File: config.mk
export PLATFORM = ihp-sg13g2
export DESIGN_NAME = sha3_pad_sequencer
export DESIGN_NICKNAME = d
export VERILOG_FILES = /design/src/rtl/sha3_pad_sequencer.sv
export SDC_FILE = /design/constraint.sdc
export NUM_CORES = 1
export LEC_CHECK = 0
export CAP_MARGIN = 40
export CORE_MARGIN = 20
export CORE_UTILIZATION = 35
export DETAILED_ROUTE_END_ITERATION = 10
export DONT_BUFFER_PORTS = 1
export PLACE_DENSITY_LB_ADDON = 0.2
export SYNTH_ARGS = -nofsm -noshare
export SYNTH_HDL_FRONTEND = slang
export SYNTH_SLANG_ARGS = --single-unit
File: constraint.sdc
create_clock -name ACLK -period 2.47 [get_ports ACLK]
set_input_delay 0.247 -clock ACLK [delete_from_list [all_inputs] [get_ports ACLK]]
set_output_delay 0.247 -clock ACLK [all_outputs]
set_load 0.01 [all_outputs]
File: src/rtl/sha3_pad_sequencer.sv
// SHA-3 block sequencer: cuts a 16-bit byte stream into rate-sized blocks, appends
// 0x06 .. 0x80 padding and holds each following block until the permutation is done.
module sha3_pad_sequencer #(
   parameter int WIDTH = 16,
   parameter int CNT_W = 7
) (
   input  logic             ACLK,
   input  logic             ARESET,
   input  logic [1:0]       mode,
   input  logic [WIDTH-1:0] s_tdata,
   input  logic [1:0]       s_tkeep,
   input  logic             s_tvalid,
   input  logic             s_tlast,
   output logic             s_tready,
   output logic [WIDTH-1:0] m_data,
   output logic             m_valid,
   input  logic             m_ready,
   output logic             m_blk_end,
   output logic             m_msg_end,
   input  logic             core_done,
   output logic             busy
);

   typedef enum logic [1:0] {ST_IDLE, ST_ABSORB, ST_PAD, ST_WAIT_CORE} state_t;

   localparam logic [WIDTH-1:0] DOMAIN_PAD = 16'h0006;
   localparam logic [WIDTH-1:0] FINAL_BIT  = 16'h8000;

   state_t           state_reg, state_next;
   logic [CNT_W-1:0] wc_reg, wc_next;
   logic [CNT_W-1:0] rw_reg, rw_next, rw_cur;
   logic             pad_first_reg, pad_first_next;
   logic             final_pending_reg, final_pending_next;
   logic             msg_sent_reg, msg_sent_next;
   logic [WIDTH-1:0] data_reg, data_next;
   logic             valid_reg, valid_next;
   logic             blk_reg, blk_next;
   logic             msg_reg, msg_next;

   logic             at_last, out_free, blk_held, in_ready, load, load_msg;
   logic [WIDTH-1:0] load_data;

   function automatic logic [CNT_W-1:0] rate_words(input logic [1:0] m);
      case (m)
         2'd0:    rate_words = CNT_W'(72);
         2'd1:    rate_words = CNT_W'(68);
         2'd2:    rate_words = CNT_W'(52);
         default: rate_words = CNT_W'(36);
      endcase
   endfunction

   always_comb begin
      state_next         = state_reg;
      wc_next            = wc_reg;
      rw_next            = rw_reg;
      pad_first_next     = pad_first_reg;
      final_pending_next = final_pending_reg;
      msg_sent_next      = msg_sent_reg;
      data_next          = data_reg;
      valid_next         = valid_reg;
      blk_next           = blk_reg;
      msg_next           = msg_reg;
      load               = 1'b0;
      load_msg           = 1'b0;
      load_data          = '0;

      // The rate is taken straight from the mode pins for the first word of a message.
      rw_cur   = (state_reg == ST_IDLE) ? rate_words(mode) : rw_reg;
      at_last  = (wc_reg == rw_cur - CNT_W'(1));
      out_free = !valid_reg || m_ready;
      // Nothing more may enter the output register until a block-ending word has left.
      blk_held = valid_reg && blk_reg;
      in_ready = ((state_reg == ST_IDLE) || (state_reg == ST_ABSORB)) && out_free && !blk_held;

      if (valid_reg && m_ready) begin
         valid_next = 1'b0;
         blk_next   = 1'b0;
         msg_next   = 1'b0;
         if (blk_reg) begin
            state_next = ST_WAIT_CORE;
         end
      end

      case (state_reg)
         ST_IDLE, ST_ABSORB: begin
            if (in_ready && s_tvalid) begin
               load       = 1'b1;
               rw_next    = rw_cur;
               state_next = ST_ABSORB;
               if (!s_tlast) begin
                  load_data = s_tdata;
               end else if (s_tkeep == 2'b11) begin
                  load_data      = s_tdata;
                  pad_first_next = 1'b1;
                  if (at_last) begin
                     final_pending_next = 1'b1;
                  end else begin
                     state_next = ST_PAD;
                  end
               end else begin
                  load_data      = (s_tkeep == 2'b01) ? {8'h06, s_tdata[7:0]} : DOMAIN_PAD;
                  pad_first_next = 1'b0;
                  if (at_last) begin
                     load_data = load_data | FINAL_BIT;
                     load_msg  = 1'b1;
                  end else begin
                     state_next = ST_PAD;
                  end
               end
            end
         end
         ST_PAD: begin
            if (out_free && !blk_held) begin
               load           = 1'b1;
               load_data      = pad_first_reg ? DOMAIN_PAD : '0;
               pad_first_next = 1'b0;
               if (at_last) begin
                  load_data = load_data | FINAL_BIT;
                  load_msg  = 1'b1;
               end
            end
         end
         ST_WAIT_CORE: begin
            if (core_done) begin
               if (msg_sent_reg) begin
                  state_next    = ST_IDLE;
                  msg_sent_next = 1'b0;
               end else if (final_pending_reg) begin
                  state_next         = ST_PAD;
                  final_pending_next = 1'b0;
               end else begin
                  state_next = ST_ABSORB;
               end
            end
         end
         default: state_next = ST_IDLE;
      endcase

      if (load) begin
         data_next  = load_data;
         valid_next = 1'b1;
         blk_next   = at_last;
         msg_next   = load_msg;
         wc_next    = at_last ? '0 : wc_reg + CNT_W'(1);
         if (load_msg) begin
            msg_sent_next = 1'b1;
         end
      end
   end

   always_ff @(posedge ACLK or posedge ARESET) begin
      if (ARESET) begin
         state_reg         <= ST_IDLE;
         wc_reg            <= '0;
         rw_reg            <= '0;
         pad_first_reg     <= 1'b0;
         final_pending_reg <= 1'b0;
         msg_sent_reg      <= 1'b0;
         data_reg          <= '0;
         valid_reg         <= 1'b0;
         blk_reg           <= 1'b0;
         msg_reg           <= 1'b0;
      end else begin
         state_reg         <= state_next;
         wc_reg            <= wc_next;
         rw_reg            <= rw_next;
         pad_first_reg     <= pad_first_next;
         final_pending_reg <= final_pending_next;
         msg_sent_reg      <= msg_sent_next;
         data_reg          <= data_next;
         valid_reg         <= valid_next;
         blk_reg           <= blk_next;
         msg_reg           <= msg_next;
      end
   end

   assign s_tready  = in_ready;
   assign m_data    = data_reg;
   assign m_valid   = valid_reg;
   assign m_blk_end = blk_reg;
   assign m_msg_end = msg_reg;
   assign busy      = (state_reg != ST_IDLE);

endmodule

File: ihp-sg13g2_excerpts/config.mk
# Some lines of ihp-sg13g2/config.mk
# A value set with ?= is a default, which the design's own settings replace.
export DONT_USE_CELLS += \
sg13g2_lgcp_1 \
sg13g2_sighold \
sg13g2_slgcp_1 \
sg13g2_dfrbp_2
export CORE_MARGIN ?= 17.5
export PLACE_DENSITY ?= 0.65
export MIN_ROUTING_LAYER    ?= Metal2
export MAX_ROUTING_LAYER    ?= Metal5
File: ihp-sg13g2_excerpts/tech.lef
# Some lines of ihp-sg13g2/lef/sg13g2_tech.lef
LAYER Metal2
  TYPE ROUTING ;
  DIRECTION VERTICAL ;
  PITCH 0.48 ;
  WIDTH 0.20 ;
END Metal2
LAYER Metal3
  TYPE ROUTING ;
  DIRECTION HORIZONTAL ;
  PITCH 0.42 ;
  WIDTH 0.20 ;
END Metal3
LAYER Metal4
  TYPE ROUTING ;
  DIRECTION VERTICAL ;
  PITCH 0.48 ;
  WIDTH 0.20 ;
END Metal4
LAYER Metal5
  TYPE ROUTING ;
  DIRECTION HORIZONTAL ;
  PITCH 0.42 ;
  WIDTH 0.20 ;
END Metal5
# Some lines of ihp-sg13g2/lef/sg13g2_stdcell.lef
SITE CoreSite
  CLASS CORE ;
  SIZE 0.48 BY 3.78 ;
END CoreSite
File: ihp-sg13g2_excerpts/setRC.tcl
# Some lines of ihp-sg13g2/setRC.tcl
# kohm/um and pF/um, for estimates until the routed wires are extracted.
set_layer_rc -layer Metal2 -resistance 2.53519E-03 -capacitance 1.69121E-04
set_layer_rc -layer Metal3 -resistance 1.54329E-03 -capacitance 1.82832E-04
set_layer_rc -layer Metal4 -resistance 6.31424E-04 -capacitance 1.66454E-04
set_layer_rc -layer Metal5 -resistance 6.84051E-04 -capacitance 8.57431E-05
set_wire_rc -signal -resistance 2.07259E-03 -capacitance 1.73072E-04
set_wire_rc -clock -resistance 2.48603E-03 -capacitance 1.44812E-04
File: ihp-sg13g2_excerpts/cells.lib
/* An excerpt, not the whole library; the values are those that the flow read. It holds, for a
   selection of cell families, the type with the most total area after synthesis. Some cells of the
   worst setup path after synthesis are included. Some of that path's arcs have their delay table,
   with only the index points near the path's slews and loads. The other tables are samples, cut to
   their first index points. Other cells, attributes and tables are omitted. */
/* ihp-sg13g2/lib/sg13g2_stdcell_typ_1p20V_25C.lib */
library (sg13g2_stdcell_typ_1p20V_25C) {
  delay_model : table_lookup;
  capacitive_load_unit (1,pf);
  leakage_power_unit : "1pW";
  time_unit : "1ns";
  voltage_unit : "1V";
  nom_temperature : 25;
  nom_voltage : 1.2;
  operating_conditions (sg13g2_stdcell_typ_1p20V_25C) {
    process : 1;
    temperature : 25;
    voltage : 1.2;
  }
  power_lut_template (POWER_7x7ds1) {
    variable_1 : input_transition_time;
    variable_2 : total_output_net_capacitance;
  }
  lu_table_template (TIMING_DELAY_7x7ds1) {
    variable_1 : input_net_transition;
    variable_2 : total_output_net_capacitance;
  }
  power_lut_template (passive_POWER_7x1ds1) {
    variable_1 : input_transition_time;
  }
  cell (sg13g2_a22oi_1) {
    area : 10.8486;
    cell_leakage_power : 138.865;
    pin (Y) {
      direction : "output";
      function : "!((A1*A2)+(B1*B2))";
    }
    pin (A1) {
      direction : "input";
      capacitance : 0.00310361;
      rise_capacitance : 0.00308057;
      fall_capacitance : 0.00312665;
    }
    pin (A2) {
      direction : "input";
      capacitance : 0.00309569;
      rise_capacitance : 0.00314706;
      fall_capacitance : 0.00304433;
    }
    pin (B1) {
      direction : "input";
      capacitance : 0.00303787;
      rise_capacitance : 0.00317505;
      fall_capacitance : 0.0029007;
    }
    pin (B2) {
      direction : "input";
      capacitance : 0.00301539;
      rise_capacitance : 0.00307879;
      fall_capacitance : 0.002952;
    }
  }
  cell (sg13g2_and2_1) {
    area : 9.072;
    pin (X) {
      direction : "output";
      function : "(A*B)";
      timing () {
        related_pin : "B";
        timing_sense : positive_unate;
        timing_type : combinational;
        cell_rise (TIMING_DELAY_7x7ds1) {
          index_1 ("0.0186, 0.0966");
          index_2 ("0.001, 0.0234");
          values ( \
            "0.0708644, 0.139707", \
            "0.101782, 0.171414" \
          );
        }
      }
    }
    pin (A) {
      direction : "input";
      capacitance : 0.00254256;
      rise_capacitance : 0.00254437;
      fall_capacitance : 0.00254074;
    }
    pin (B) {
      direction : "input";
      capacitance : 0.00253612;
      rise_capacitance : 0.0025895;
      fall_capacitance : 0.00248274;
    }
  }
  cell (sg13g2_dfrbpq_1) {
    area : 48.9888;
    cell_leakage_power : 510.516;
    pin (Q) {
      direction : "output";
      function : "IQ";
      timing () {
        related_pin : "CLK";
        timing_sense : non_unate;
        timing_type : rising_edge;
        cell_fall (TIMING_DELAY_7x7ds1) {
          index_1 ("0.0186, 0.0966, 0.174");
          index_2 ("0.001, 0.0234, 0.039");
          values ( \
            "0.154285, 0.209118, 0.243731", \
            "0.191894, 0.246853, 0.281603", \
            "0.217177, 0.272107, 0.306819" \
          );
        }
      }
    }
    pin (CLK) {
      direction : "input";
      capacitance : 0.00276968;
      rise_capacitance : 0.00296935;
      fall_capacitance : 0.00253673;
      internal_power () {
        rise_power (passive_POWER_7x1ds1) {
          index_1 ("0.0186, 0.0966, 0.174");
          values ( \
            "0.0110468, 0.0106605, 0.0106869" \
          );
        }
      }
    }
    pin (D) {
      direction : "input";
      capacitance : 0.00141962;
      rise_capacitance : 0.00140953;
      fall_capacitance : 0.00142972;
    }
    pin (RESET_B) {
      direction : "input";
      capacitance : 0.00508666;
      rise_capacitance : 0.00509659;
      fall_capacitance : 0.00507838;
    }
    ff (IQ,IQN) {
      clear : "RESET_B'";
      clocked_on : "CLK";
      next_state : "D";
    }
  }
  cell (sg13g2_nand2_1) {
    area : 7.2576;
    cell_leakage_power : 81.2456;
    pin (Y) {
      direction : "output";
      function : "!(A*B)";
      internal_power () {
        related_pin : "B";
        rise_power (POWER_7x7ds1) {
          index_1 ("0.0186, 0.0966");
          index_2 ("0.001, 0.0234, 0.039");
          values ( \
            "0.00191815, 0.00206323, 0.00203896", \
            "0.00176814, 0.00192937, 0.00193448" \
          );
        }
      }
    }
    pin (A) {
      direction : "input";
      capacitance : 0.00288593;
      rise_capacitance : 0.00292764;
      fall_capacitance : 0.00284422;
    }
    pin (B) {
      direction : "input";
      capacitance : 0.00297812;
      rise_capacitance : 0.00309603;
      fall_capacitance : 0.0028602;
    }
  }
  cell (sg13g2_nor3_1) {
    area : 9.072;
    pin (Y) {
      direction : "output";
      function : "!(A+B+C)";
      timing () {
        related_pin : "C";
        timing_sense : negative_unate;
        timing_type : combinational;
        cell_fall (TIMING_DELAY_7x7ds1) {
          index_1 ("0.0966, 0.174, 0.3294, 0.6408");
          index_2 ("0.001, 0.0234");
          values ( \
            "0.0474234, 0.119443", \
            "0.0598103, 0.153787", \
            "0.0751983, 0.2049", \
            "0.0941247, 0.279164" \
          );
        }
      }
    }
    pin (A) {
      direction : "input";
      capacitance : 0.00301098;
      rise_capacitance : 0.00297013;
      fall_capacitance : 0.00305182;
    }
    pin (B) {
      direction : "input";
      capacitance : 0.00302226;
      rise_capacitance : 0.00301265;
      fall_capacitance : 0.00303188;
    }
    pin (C) {
      direction : "input";
      capacitance : 0.00289876;
      rise_capacitance : 0.00297618;
      fall_capacitance : 0.00282134;
    }
  }
  cell (sg13g2_or2_2) {
    area : 10.8864;
    pin (X) {
      direction : "output";
      function : "(A+B)";
      timing () {
        related_pin : "A";
        timing_sense : positive_unate;
        timing_type : combinational;
        cell_rise (TIMING_DELAY_7x7ds1) {
          index_1 ("0.0966, 0.174, 0.3294");
          index_2 ("0.001, 0.0468");
          values ( \
            "0.108122, 0.1805", \
            "0.136502, 0.211023", \
            "0.177926, 0.256542" \
          );
        }
      }
    }
    pin (A) {
      direction : "input";
      capacitance : 0.00245609;
      rise_capacitance : 0.00244437;
      fall_capacitance : 0.00246782;
    }
    pin (B) {
      direction : "input";
      capacitance : 0.00228363;
      rise_capacitance : 0.00233603;
      fall_capacitance : 0.00223122;
    }
  }
}
[The excerpt's cells in the synthesized netlist]
Instances and area
  dfrbpq_1: count 38, area 1861.6 um^2
  nand2_1: count 28, area 203.2 um^2
  a22oi_1: count 17, area 184.4 um^2
  nor3_1: count 7, area 63.5 um^2
  and2_1: count 6, area 54.4 um^2
  or2_2: count 2, area 21.8 um^2
  other types (25): count 127, area 1262.8 um^2
  all cells: count 225, area 3651.7 um^2

[Slew, load and delay along the worst setup path after synthesis]
Ideal clock, no wire load.
Start of the path
  path kind: reg2reg
  clock arrival at the launching flip-flop: 0.0000 ns
Arcs
  dfrbpq_1: timing arc CLK->Q, edges rise->fall, input transition 0.0000 ns, load capacitance 0.0192 pF, cell delay 0.1899 ns, output arrival 0.1899 ns
  nor4_1: timing arc B->Y, edges fall->rise, input transition 0.0667 ns, load capacitance 0.0091 pF, cell delay 0.2227 ns, output arrival 0.4126 ns
  nor3_1: timing arc C->Y, edges rise->fall, input transition 0.2137 ns, load capacitance 0.0030 pF, cell delay 0.0730 ns, output arrival 0.4856 ns
  nor4_1: timing arc B->Y, edges fall->rise, input transition 0.0529 ns, load capacitance 0.0052 pF, cell delay 0.1723 ns, output arrival 0.6579 ns
  xor2_1: timing arc B->X, edges rise->fall, input transition 0.1507 ns, load capacitance 0.0057 pF, cell delay 0.1068 ns, output arrival 0.7647 ns
  nor4_2: timing arc B->Y, edges fall->rise, input transition 0.0759 ns, load capacitance 0.0301 pF, cell delay 0.3005 ns, output arrival 1.0652 ns
  or2_2: timing arc A->X, edges rise->rise, input transition 0.3108 ns, load capacitance 0.0057 pF, cell delay 0.1809 ns, output arrival 1.2461 ns
  and2_1: timing arc B->X, edges rise->rise, input transition 0.0383 ns, load capacitance 0.0014 pF, cell delay 0.0799 ns, output arrival 1.3261 ns
At the end point
  arrival: 1.3261 ns
  data required time: 2.3540 ns
  setup slack: 1.0280 ns

==> metrics.cfg <==
[clock_network]
cts_hold_buf=0
h-tree-depth=3
clock_sinks=38
numCtsBuffers=9
clk_pin_slew_ns=0.04
cts_setup_buffers=0
cts_tree=built
clk_path_buf_depth=2
post_cts_resized=0
root_buffer=buf_4
clk_latency_ns=0.23

[cells_and_area]
layout_commonest_cell=dfrbpq_1
area_growth_pct=4.17
diodes=0
finalNetCount=270
fin_cells=244
final_cell_mix=dfrbpq_1 (38), nand2_1 (28), inv_1 (23), o21ai_1 (19), a22oi_1 (17)
layout-drive-gt1-share_pct=5.74
largest_reg_flops=16
fillers=633

[critical_path]
start_kind=register
crit_required_ns=2.58
crit_slowest_cell=nor4_1
crit_type=register to register
cpPeakStageDelay_ns=0.30
ff2ff_path_depth=8
crit_arrival_ns=1.81
crit_fanout=7
rrSetupSlack_ns=0.77
regToRegStartpoint=rw_reg[1]$_DFFE_PP0P_
end_kind=register
path_cells=nor4_1, nor3_1, nor4_1, xor2_1, nor4_2, buf_1, nor3_1, a21o_1
regToRegEndpoint=wc_reg[0]$_DFFE_PP0P_

[detailed_routing]
wl_metal2_um=3320
wl_per_cell_um=28.0
wl_metal4_um=39
routed_wl_um=6840
drc_errors=0
first_pass_iters=4
ant_nets=0
drt_iter0_drc=48
route.metal3.wl_um=3480
viasPerCell=6.40
vias=1562

[pwr]
intPower_w=0.00155
p_leak_nw=401
p_sw_share_pct=29.4
pwr-share-seq_pct=59.9
ir_worst_vdd_uv=5710
combPwrFrac_pct=27.5
p_switching_w=0.000647
power_density_nw_per_um2=578
pwr-share-clk_pct=12.6

[min_path]
hold_depth=1
worstHoldStart=m_ready
hp-class=input pin to register
whs_endpoint=m_valid$_DFFE_PP0P_

[die]
core-area_um2=10000
dieWidth_um=142
taps=0
io_pins=47
fp.dieArea_um2=20200
start_util_pct=36.5
placementRows=26
die_h_um=142

[flow_run]
max_cap_violations=0

[global_routing]
grt_pass1_vias=1632
grt_usage_pct=5.00
antenna_found_initial=0
grt_max_degree=9
gr-total-overflow=0
grt_pass1_wl_um=10700

[placed_design]
dpl.hpwl_um=5260
port_buffers=0
place_inst=233
place.gp.congestion=0.542

[yosys]
synth_area_um2=3650
yosys_warnings=1
syn_area_per_cell_um2=16.2
synth_seq_area_share_pct=51.0
synth_cell_types=31
ys_seq_elements=38
synthCells=225
syn_nets=251

[sta]
min_period_ns=1.70
finClkSkew_ns=0.00594
rsz0062_at_grt=no
drv_fanout=0
final.period_utilization_pct=68.7
slew_headroom_pct=87.0
clock.fmax_mhz=589
tns_ns=0
worst_pin_slew_ns=0.327
finalHoldViolCount=0
slew_violations=0
setup_viol=0

[outcome]
status=finished clean

cell type report:
| type | count | area, um^2 | area share [%] |
|---|---|---|---|
| Clock buffer | 9 | 131 | 3.43 |
| Clock inverter | 2 | 10.9 | 0.286 |
| Inverter | 21 | 114 | 3.00 |
| Multi-Input combinational cell | 159 | 1580 | 41.5 |
| Sequential cell | 38 | 1860 | 48.9 |
| Timing Repair Buffer | 15 | 109 | 2.86 |
routing by layer:
layer,global-route usage [%],share of wire [%],up-vias
Metal1,-,-,847
Metal2,10.8,49,702
Metal3,9.31,51,13
Metal4,0,0.57,0
Metal5,0,0,-
cell families (layout without fill, tap and decap cells):
group / count (synthesis) / in the layout / synth area share (%)
flops: 38 / 38 / 51.0
mux: 3 / 3 / 1.49
simple gates: 90 / 90 / 22.5
compound gates: 58 / 58 / 16.1
buf+inv: 28 / 47 / 5.81
xor+xnor: 8 / 8 / 3.18
worst max path at each step:
stage	startpoint	to	slack [ns]
2_1_floorplan	rw_reg[0]$_DFFE_PP0P_	state_reg[0]$_DFF_PP0_	1.03
3_3_place_gp	state_reg[1]$_DFF_PP0_	wc_reg[5]$_DFFE_PP0P_	0.81
3_5_place_dp	rw_reg[0]$_DFFE_PP0P_	wc_reg[0]$_DFFE_PP0P_	0.76
4_1_cts	rw_reg[1]$_DFFE_PP0P_	wc_reg[0]$_DFFE_PP0P_	0.76
5_1_grt	rw_reg[0]$_DFFE_PP0P_	wc_reg[3]$_DFFE_PP0P_	0.60
6_report	rw_reg[1]$_DFFE_PP0P_	wc_reg[0]$_DFFE_PP0P_	0.77
power groups by stage:
stage | registers [W] | clock network, W | logic, W
2_1_floorplan | 0.00127 | 0 | 0.000536
3_3_place_gp | 0.00134 | 0 | 0.000599
3_5_place_dp | 0.00133 | 0 | 0.000605
4_1_cts | 0.00132 | 0.000290 | 0.000605
5_1_grt | 0.00135 | 0.000310 | 0.000683
6_report | 0.00132 | 0.000277 | 0.000603
critical path, delay by kind of cell, from the launching register on:
family | cells | cell delay [ns]
AO/OA/AOI/OAI | 1 | 0.11
XOR/XNOR | 1 | 0.12
buffers and inverters | 1 | 0.21
flip-flops | 1 | 0.23
AND/OR/NAND/NOR | 5 | 0.91
stage by stage:
step           hold WS [ns]  power [W]  util, %  worst slack [ns]  area [um^2]
2_1_floorplan         0.274    0.00181        -              1.03         3650
3_3_place_gp          0.295    0.00194     36.6             0.808         3660
3_5_place_dp          0.298    0.00194     36.6             0.764         3660
4_1_cts              0.0779    0.00222     38.0             0.758         3800
5_1_grt              0.0640    0.00234     38.0             0.597         3800
6_report             0.0915    0.00220     38.0             0.773         3800
cells in the mapped netlist (all sizes together):
cell type	n	area share, %
dfrbpq	38	51
nand2	28	5.6
inv	21	3.1
o21ai	19	4.7
a22oi	17	5.1
a21oi	14	3.5
nor2	12	2.5
nor2b	8	2.0
nor3	8	2.2
a21o	7	2.4
buf	7	2.7
and2	6	1.5
xnor2	6	2.4
nand3	5	1.2
nand2b	4	0.99
nor4	4	1.5
or2	4	1.1
and3	3	1.0
mux2	3	1.5
or3	3	1.0
or4	3	1.2
xor2	2	0.79
a221oi	1	0.40
nand3b	1	0.35
nand4	1	0.30
Note: power is estimated with default switching activity, not from simulation.
